<file path="config.mk">
export PLATFORM = ihp-sg13g2
export DESIGN_NAME = fifo_read_stream_adapter
export DESIGN_NICKNAME = d
export VERILOG_FILES = /design/src/rtl/fifo_read_stream_adapter_pkg.sv /design/src/rtl/stream_skid_buffer.sv /design/src/rtl/fifo_read_stream_adapter.sv
export SDC_FILE = /design/constraint.sdc
export NUM_CORES = 1
export LEC_CHECK = 0
export BUFFER_PORTS_ARGS = -buffer_cell sg13g2_buf_4
export CAP_MARGIN = 5
export CORE_MARGIN = 20
export CORE_UTILIZATION = 25
export DETAILED_ROUTE_END_ITERATION = 8
export GPL_TIMING_DRIVEN = 1
export PLACE_DENSITY = 0.44
export SYNTH_ARGS = -nofsm -noshare
export SYNTH_HDL_FRONTEND = slang
export SYNTH_SLANG_ARGS = --single-unit
</file>
<file path="constraint.sdc">
create_clock -name clk -period 1.14 [get_ports clk]
set_clock_uncertainty 0.15 [all_clocks]
set_input_delay 0.114 -clock clk [delete_from_list [all_inputs] [get_ports clk]]
set_output_delay 0.114 -clock clk [all_outputs]
set_load 0.01 [all_outputs]
</file>
<file path="src/rtl/fifo_read_stream_adapter_pkg.sv">
// Shared constants for the read-domain dataflow blocks downstream of the hard FIFO.
package fifo_read_stream_adapter_pkg;

  // Hard FIFO in standard mode with its output register enabled.
  localparam int unsigned HARD_FIFO_READ_LATENCY = 2;

  function automatic bit is_pow2(input int unsigned v);
    return (v != 0) && ((v & (v - 1)) == 0);
  endfunction

endpackage

</file>
<file path="src/rtl/stream_skid_buffer.sv">
// Circular skid buffer with a registered head word and occupancy count.
module stream_skid_buffer
  import fifo_read_stream_adapter_pkg::*;
#(
  parameter int unsigned WIDTH = 16,
  parameter int unsigned DEPTH = 4
) (
  input  logic                     i_clk,
  input  logic                     i_rst,
  input  logic                     i_push,
  input  logic [WIDTH-1:0]         i_push_data,
  input  logic                     i_pop,
  output logic                     o_valid,
  output logic [WIDTH-1:0]         o_head,
  output logic [$clog2(DEPTH):0]   o_occ,
  output logic                     o_overflow_c
);

  localparam int unsigned PTR_W = $clog2(DEPTH);
  localparam int unsigned CNT_W = $clog2(DEPTH) + 1;

  if (!is_pow2(DEPTH) || DEPTH < 2) begin : g_bad_depth
    $fatal(1, "stream_skid_buffer: DEPTH must be a power of two >= 2");
  end

  logic [WIDTH-1:0] r_mem [DEPTH];
  logic [PTR_W-1:0] r_wr_ptr;
  logic [PTR_W-1:0] r_rd_ptr;
  logic [CNT_W-1:0] r_occ;
  logic [WIDTH-1:0] r_head;
  logic             r_valid;

  logic             w_full;
  logic             w_push;
  logic             w_pop;
  logic [CNT_W-1:0] w_occ_after_pop;
  logic [CNT_W-1:0] w_occ_nxt;
  logic [PTR_W-1:0] w_rd_ptr_nxt;
  logic [WIDTH-1:0] w_head_nxt;

  assign w_full       = (r_occ == CNT_W'(DEPTH));
  assign w_pop        = i_pop && r_valid;
  assign w_push       = i_push && !w_full;
  assign o_overflow_c = i_push && w_full;

  // Head is re-selected from the post-pop state so out_data stays a flop output.
  always_comb begin
    w_occ_after_pop = r_occ - CNT_W'(w_pop);
    w_occ_nxt       = w_occ_after_pop + CNT_W'(w_push);
    w_rd_ptr_nxt    = r_rd_ptr + PTR_W'(w_pop);
    w_head_nxt      = r_head;
    if (w_occ_after_pop == '0) begin
      if (w_push) w_head_nxt = i_push_data;
    end else begin
      w_head_nxt = r_mem[w_rd_ptr_nxt];
    end
  end

  always_ff @(posedge i_clk) begin
    if (w_push) r_mem[r_wr_ptr] <= i_push_data;
  end

  always_ff @(posedge i_clk) begin
    if (i_rst) begin
      r_wr_ptr <= '0;
      r_rd_ptr <= '0;
      r_occ    <= '0;
      r_valid  <= 1'b0;
      r_head   <= '0;
    end else begin
      r_wr_ptr <= r_wr_ptr + PTR_W'(w_push);
      r_rd_ptr <= w_rd_ptr_nxt;
      r_occ    <= w_occ_nxt;
      r_valid  <= (w_occ_nxt != '0);
      r_head   <= w_head_nxt;
    end
  end

  assign o_valid = r_valid;
  assign o_head  = r_head;
  assign o_occ   = r_occ;

endmodule

</file>
<file path="src/rtl/fifo_read_stream_adapter.sv">
// Turns the hard FIFO's fixed-latency read port into a valid/ready stream,
// issuing reads only while every in-flight word is guaranteed a skid slot.
module fifo_read_stream_adapter
  import fifo_read_stream_adapter_pkg::*;
#(
  parameter int unsigned WIDTH        = 16,
  parameter int unsigned READ_LATENCY = HARD_FIFO_READ_LATENCY,
  parameter int unsigned SKID_DEPTH   = 4
) (
  input  logic             clk,
  input  logic             rst,
  input  logic             fifo_empty,
  input  logic             fifo_underflow,
  output logic             fifo_rd_en,
  input  logic [WIDTH-1:0] fifo_rd_data,
  output logic             out_valid,
  input  logic             out_ready,
  output logic [WIDTH-1:0] out_data,
  output logic             protocol_err
);

  localparam int unsigned CNT_W = $clog2(SKID_DEPTH) + 1;
  localparam int unsigned SUM_W = $clog2(SKID_DEPTH + READ_LATENCY + 1);

  if (READ_LATENCY < 1) begin : g_bad_latency
    $fatal(1, "fifo_read_stream_adapter: READ_LATENCY must be >= 1");
  end
  if (SKID_DEPTH < READ_LATENCY + 1) begin : g_bad_skid
    $fatal(1, "fifo_read_stream_adapter: SKID_DEPTH must be >= READ_LATENCY+1");
  end
  if (!is_pow2(SKID_DEPTH)) begin : g_bad_pow2
    $fatal(1, "fifo_read_stream_adapter: SKID_DEPTH must be a power of two");
  end

  logic [READ_LATENCY-1:0] r_inflight;
  logic                    r_protocol_err;

  logic [SUM_W-1:0]        w_inflight_cnt;
  logic [SUM_W-1:0]        w_credit_used;
  logic [CNT_W-1:0]        w_occ;
  logic                    w_push;
  logic                    w_pop;
  logic                    w_overflow;

  // Credits in use: reads still in the FIFO pipeline plus words held in the skid.
  always_comb begin
    w_inflight_cnt = '0;
    for (int i = 0; i < int'(READ_LATENCY); i++) begin
      w_inflight_cnt = w_inflight_cnt + SUM_W'(r_inflight[i]);
    end
    w_credit_used = w_inflight_cnt + SUM_W'(w_occ);
  end

  // Same-cycle pop is deliberately not credited to keep fifo_empty the only fast path.
  assign fifo_rd_en = !rst && !fifo_empty && (w_credit_used < SUM_W'(SKID_DEPTH));
  assign w_push     = r_inflight[READ_LATENCY-1];
  assign w_pop      = out_valid && out_ready;

  always_ff @(posedge clk) begin
    if (rst) begin
      r_inflight     <= '0;
      r_protocol_err <= 1'b0;
    end else begin
      r_inflight <= (r_inflight << 1) | READ_LATENCY'(fifo_rd_en);
      if (fifo_underflow || w_overflow) r_protocol_err <= 1'b1;
    end
  end

  stream_skid_buffer #(
    .WIDTH (WIDTH),
    .DEPTH (SKID_DEPTH)
  ) u_skid (
    .i_clk        (clk),
    .i_rst        (rst),
    .i_push       (w_push),
    .i_push_data  (fifo_rd_data),
    .i_pop        (w_pop),
    .o_valid      (out_valid),
    .o_head       (out_data),
    .o_occ        (w_occ),
    .o_overflow_c (w_overflow)
  );

  assign protocol_err = r_protocol_err;

endmodule
</file>
==> qor.txt, run 1 <==
status -> finished with violations
failing checks -> fanout limit, setup timing
clock share of power -> 27.3%
clk buf depth -> 2
Final Power -> 12.09 mW
Residual DRC -> 0
VDD IR-drop max -> 10,310 uV
# Max-Cap Violations -> 0
fillcell total -> 2,310
most frequent cells in the layout -> tiehi (91), dfrbpq_1 (88), a21oi_1 (66), mux2_1 (65), and2_1 (60)
Starting Density -> 25.73%
DP Cell Count -> 613
Avg WL per Cell -> 27.37 um
gr ovfl total -> 0
Final Max Slew Viols -> 0
GRT Overall Usage -> 4.792%
Slew headroom -> 92.87%
compound-gate portion of the synthesized area -> 11.06%
Startpoint Class -> flop
Cells after Synth -> 443
final worst setup slack -> -217.6 ps
Seq. cell area -> 4463 um^2
Synth Register Bits -> 91
critical path class -> reg -> reg
CP max stage delay -> 200 ps
row count -> 50
IO Pins -> 40
footprint of the multi-input gates -> 4039 um^2
pre-CTS WS -> -199.6 ps
first-pass GRT wire length -> 29,380 um
final hold violation count -> 0
die height -> 234.2 um
H-Tree Depth -> 4
leading cell type in the layout, fill and taps excluded -> tiehi
initial antenna violation count -> 0
top_reg_cell synth -> dfrbpq_1
gpl congestion -> 0.4771
Critical Path AT -> 1360 ps
XOR/XNOR Fraction of Synth Area -> 1.385%
pins over their fanout limit -> 1
PortBufs -> 39
Nets -> 697
cell area after synthesis -> 9431 um^2
Period minus WS final -> 1358 ps
NetSw -> 2.628 mW
final period utilization -> 119.1%
Comb pwr share -> 25.4%
power per cell area -> 940.1 nW/um^2
crit end category -> flop
final wirelength -> 18,860 um
Fin Hold WS -> 39.27 ps
mux share of post-synthesis cell area -> 18.97%
Die ar. -> 54,860 um^2
clock transition at the registers of the reported paths -> 30 ps
Clk Latency, worst-skew pair -> 310 ps
via count -> 3,843
vias in the first global route -> 4,158
Least-Margin Pin Slew -> 178.7 ps
Layout area overhead -> 36.36%
Seq pwr share -> 47.3%
TritonCTS Buffers -> 17
Worst EP required -> 1140 ps
Min-Delay Path Class -> in -> reg
Netlist cell types -> 34
Synthesis Warnings -> 1
Non-Filler Instances -> 689
Sw Ratio -> 21.74%
simple-gate share of the synthesized area -> 10.47%
Final ANT Viol Nets -> 0
endpoints failing setup -> 86
diodes inserted -> 0
synthesized area per cell -> 21.29 um^2
sequential area share after synthesis -> 47.27%
Pint -> 9.460 mW
CP max-delay cell -> mux4_1
Die W -> 234.2 um
Crit Path Max Fanout -> 8
largest net degree at the start of global routing -> 17
TAP cells -> 0
Detail Placement HPWL -> 13,800 um
area of the core -> 36,650 um^2
CP Cell Sequence -> and2_2, buf_8, buf_16, and2_1, a21oi_2, mux4_1, a221oi_1
LEAKAGE -> 1601 nW
RSZ-0062 raised after global routing -> true
TritonCTS clock tree -> built
detailed router's first-iteration violation count -> 129
1st-pass router iterations -> 4
Avg Vias per Cell -> 5.578
CTS Root Buffer Type -> buf_8
Total Neg Setup Slack -> -12,070 ps
main combinational cell family by area after synthesis -> multiplexers
clock sink count -> 91
share of post-route cells with drive strength above 1 -> 23.51%
FMAX -> 736.6 MHz
synth_stat cells (3+ instances only):
master    count  area share, %
buf_1         3           0.23
mux4_1       16            6.5
buf_8        13            3.3
nor2_1        9           0.69
xnor2_1       6           0.92
a221oi_1     17            2.6
inv_1         5           0.29
buf_2         4           0.38
xor2_1        3           0.46
nand2b_1      3           0.29
nand2_1      16            1.2
buf_4        11            1.7
buf_16       10            4.8
o21ai_1       3           0.29
dfrbpq_1     91             47
a21oi_1      79            7.6
nand3_1       6           0.58
mux2_1       65             13
and2_1       60            5.8
nor3_1        4           0.38
power by group through the flow:
stage | logic [mW] | registers (mW) | clock network (mW)
2_1_floorplan | 1.81 | 5.64 | 0
3_3_place_gp | 2.55 | 5.73 | 0
3_5_place_dp | 2.58 | 5.75 | 0
4_1_cts | 2.86 | 5.72 | 3.37
5_1_grt | 3.34 | 5.79 | 3.51
6_report | 3.08 | 5.72 | 3.30
path summary, 6_finish.rpt:
check,from,to,slack [ps],depth (start not counted)
setup / recovery,u_skid.o_valid$_SDFF_PP0_,u_skid.o_head[2]$_SDFFE_PP0P_,-220,7
hold / removal,out_ready,u_skid.o_occ[2]$_SDFF_PP0_,40,5
setup reg to reg,u_skid.o_valid$_SDFF_PP0_,u_skid.o_head[2]$_SDFFE_PP0P_,-220,7
hold reg to reg,r_inflight[0]$_SDFF_PP0_,r_inflight[1]$_SDFF_PP0_,150,1
logic make-up (layout without fill, tap and decap cells):
logic type	count (synthesis)	after routing
simple gates	111	111
compound gates	103	103
flops	91	91
mux	81	81
buf+inv	47	203
xor+xnor	9	9
other cells	1	91
final cells by class:
class	instances	share of cell area (%)
Sequential cell	91	34.71
Multi-Input combinational cell	304	31.41
Timing Repair Buffer	165	21.78
Clock buffer	27	6.391
Tie cell	91	5.135
Inverter	6	0.3668
Clock inverter	5	0.2116
critical path, delay by kind of cell (launching register included):
kind / cells / cell delay [ps]
buffers and inverters: 2 / 200
and+or+nand+nor: 2 / 290
DFF: 1 / 190
AOI/OAI and AO/OA: 2 / 190
muxes: 1 / 200
what timing repair did:
action                     4_1_cts  5_1_grt
resized for setup               53       43
setup endpoints to repair       84       87
pin swaps                       15       23
hold buffers                    20        0
setup buffers                   19       10
hold endpoints to repair        87        0
per-stage QoR:
step,instance area (um^2),util [%]
2_1_floorplan,10130,-
3_3_place_gp,10730,29.28
3_5_place_dp,10730,29.28
4_1_cts,12580,34.33
5_1_grt,12860,35.09
6_report,12860,35.09
metal layers:
layer	share of wire, %	GRT usage [%]	vias to the layer above	wire (um)
Metal1	-	-	2065	-
Metal5	0	0	-	0
Metal3	44	7.671	42	8246
Metal4	0.62	0	0	117
Metal2	56	11.96	1736	10500
sequential cells by signal, summed over array words and instances, names as in the netlist:
register         flops
u_skid.r_mem        64
u_skid.o_head       16
u_skid.o_occ         3
r_inflight           2
u_skid.r_rd_ptr      2
u_skid.r_wr_ptr      2
protocol_err         1
u_skid.o_valid       1
(Power assumes the default switching activity.)
==> run 2, diff against run 1 <==
--- a/config.mk
+++ b/config.mk
@@ -6,7 +6,6 @@
 export NUM_CORES = 1
 export LEC_CHECK = 0
 export BUFFER_PORTS_ARGS = -buffer_cell sg13g2_buf_4
-export CAP_MARGIN = 5
 export CORE_MARGIN = 20
 export CORE_UTILIZATION = 25
 export DETAILED_ROUTE_END_ITERATION = 8
==> constraint.sdc (replaced) <==
create_clock -name clk -period 1.14 [get_ports clk]
set_clock_uncertainty 0.15 [all_clocks]
set_input_delay 0.342 -clock clk [delete_from_list [all_inputs] [get_ports clk]]
set_output_delay 0.342 -clock clk [all_outputs]
set_load 0.01 [all_outputs]
==> qor.txt, run 2 (synthesis gave the netlist of run 1 again) <==
Period minus WS final -> 1463 ps (+105.0 ps)
power per cell area -> 957.7 nW/um^2 (+1.9%)
Starting Density -> 25.73% (unchanged)
status -> finished with violations
final worst setup slack -> -322.7 ps (-105.0 ps)
Critical Path AT -> 970 ps (-390 ps)
Avg WL per Cell -> 28.05 um (+2.5%)
Min-Delay Path Class -> in -> reg
GRT Overall Usage -> 4.669% (-0.12 points)
row count -> 50 (unchanged)
Die W -> 234.2 um (unchanged)
vias in the first global route -> 3,983 (-4.2%)
Comb pwr share -> 26.0% (+0.6 points)
Final ANT Viol Nets -> 0 (unchanged)
Avg Vias per Cell -> 5.654 (+1.4%)
wire length on Metal3 -> 8205 um (-0.50%)
Hold Path Depth -> 2 (-3)
Hold Path Origin -> fifo_empty
clk buf depth -> 2 (unchanged)
# Max-Cap Violations -> 0 (unchanged)
via count -> 3,737 (-2.8%)
footprint of the multi-input gates -> 4066 um^2 (+0.67%)
Layout area overhead -> 32.65%
most frequent cells in the layout -> tiehi (91), dfrbpq_1 (74), mux2_1 (65), a21oi_1 (61), and2_1 (60)
hold endpoint -> r_inflight[0]$_SDFF_PP0_
pins over their fanout limit -> 1 (unchanged)
crit end category -> output pin
PortBufs -> 39 (unchanged)
NetSw -> 2.571 mW (-2.2%)
final wirelength -> 18,540 um (-1.7%)
RSZ-0062 raised after global routing -> true
Top reg by flops -> u_skid.r_mem
gr ovfl total -> 0 (unchanged)
1st-pass router iterations -> 4 (unchanged)
Post-DP Area -> 10,830 um^2 (+0.93%)
clock transition at the registers of the reported paths -> 30 ps (about the same)
fin util -> 34.13% (-0.96 points)
endpoints failing setup -> 88 (+2.3%)
reg2reg setup slack -> -230 ps (about the same)
critical path class -> reg -> out
Residual DRC -> 0 (unchanged)
CP Cell Sequence -> o21ai_1, a21oi_1, xnor2_1, nor3_2, buf_4
detailed router's first-iteration violation count -> 188 (+46%)
fillcell total -> 2,320 (+0.43%)
share of post-route cells with drive strength above 1 -> 26.93% (+3.4 points)
diodes inserted -> 0 (unchanged)
R2R Path Start -> u_skid.o_occ[0]$_SDFF_PP0_
die height -> 234.2 um (unchanged)
Total Neg Setup Slack -> -15,070 ps (-2995 ps)
TAP cells -> 0 (unchanged)
Metal4 WL -> 160 um (+37%)
Worst EP required -> 650 ps (-490 ps)
Startpoint Class -> flop
final period utilization -> 128.3% (+9.2 points)
clock sink count -> 91 (unchanged)
TritonCTS Buffers -> 17 (unchanged)
largest net degree at the start of global routing -> 17 (unchanged)
Final Power -> 11.98 mW (-0.89%)
max reg flops -> 64 (unchanged)
Pint -> 9.409 mW (-0.54%)
FMAX -> 683.7 MHz (-7.2%)
initial antenna violation count -> 0 (unchanged)
Crit. Startpoint -> u_skid.o_occ[0]$_SDFF_PP0_
first-pass GRT wire length -> 28,600 um (-2.6%)
CTS Root Buffer Type -> buf_8
Crit Path Max Fanout -> 3 (-5)
IO Pins -> 40 (unchanged)
H-Tree Depth -> 4 (unchanged)
Detail Placement HPWL -> 13,630 um (-1.2%)
final hold violation count -> 0 (unchanged)
CP max stage delay -> 190 ps (about the same)
Seq pwr share -> 47.9% (+0.6 points)
VDD IR-drop max -> 16,680 uV (+62%)
gpl congestion -> 0.4821 (+1.0%)
Nets -> 679 (-2.6%)
Sw Ratio -> 21.46% (-0.28 points)
Final Max Slew Viols -> 0 (unchanged)
Least-Margin Pin Slew -> 218.5 ps (+39.80 ps)
Die ar. -> 54,860 um^2 (unchanged)
CP max-delay cell -> dfrbpq_2
LEAKAGE -> 1616 nW (+0.90%)
R2R depth -> 10 (+3)
Finished Cell Area -> 12,510 um^2 (-2.7%)
Seq. cell area -> 4489 um^2 (+0.57%)
Clk Latency, worst-skew pair -> 300 ps (about the same)
Slew headroom -> 91.29% (-1.6 points)
leading cell type in the layout, fill and taps excluded -> tiehi
TritonCTS clock tree -> built
RR Endpoint -> u_skid.r_mem[2][0]$_DFFE_PP_
area of the core -> 36,650 um^2 (unchanged)
failing checks -> fanout limit, setup timing
Metal2 WL -> 10,180 um (-3.0%)
clock share of power -> 26.1% (-1.2 points)
[run 2: cell types whose count changed in the layout (fill, tap and decap cells not counted), sizes merged]
cell / before / now
buf: 172 / 164
dlygate4sd3: 20 / 0
[run 2: repair_timing]
action | 4_1_cts | 5_1_grt
setup endpoints to repair | 86 | 97
gates cloned | 0 | 0
gates resized for setup | 52 | 45
pin swaps | 17 | 16
setup buffers | 19 | 9
hold buffers | 0 | 0
[run 2: routing by layer]
layer / global-route usage [%] / share of wire (%) / vias up
Metal5: 0 / 0 / -
Metal3: 7.546 / 44 / 39
Metal4: 0 / 0.86 / 0
Metal2: 11.56 / 55 / 1678
Metal1: - / - / 2020
[run 2: cell type report]
| cell class | instances | area share, % |
|---|---|---|
| Sequential cell | 91 | 35.88 |
| Multi-Input combinational cell | 304 | 32.50 |
| Timing Repair Buffer | 147 | 19.75 |
| Clock buffer | 17 | 5.990 |
| Tie cell | 91 | 5.279 |
| Inverter | 6 | 0.3771 |
| Clock inverter | 5 | 0.2175 |
[run 2: power by group through the flow]
stage	clock (mW)	combinational, mW	sequential (mW)
final	3.13	3.11	5.74
after global routing	3.32	3.38	5.83
after CTS	3.20	2.87	5.72
after detailed placement	0	2.60	5.73
after global placement	0	2.57	5.73
after floorplan	0	1.82	5.64
[run 2: how the worst max path moves through the flow]
| stage | to | slack [ps] |
|---|---|---|
| 2_1_floorplan | u_skid.o_head[15]$_SDFFE_PP0P_ | -230 |
| 3_3_place_gp | u_skid.o_head[10]$_SDFFE_PP0P_ | -400 |
| 3_5_place_dp | u_skid.o_head[5]$_SDFFE_PP0P_ | -420 |
| 4_1_cts | fifo_rd_en | -370 |
| 5_1_grt | fifo_rd_en | -400 |
| 6_report | fifo_rd_en | -320 |
[run 2: worst max-delay path, delay by kind of cell, from the launching register on]
family          cells  cell delay [ps]
xor+xnor            1              130
compound gates      2              170
flops               1              190
buf+inv             1              110
simple gates        1               80
[run 2: through the flow]
step,hold WS (ps),setup slack (ps),instances
after floorplan,118.6,-227.3,533
after global placement,135.9,-400.4,612
after detailed placement,137.1,-416.2,612
after CTS,5.207,-371.5,653
after global routing,5.894,-396.6,661
final,27.03,-322.7,661
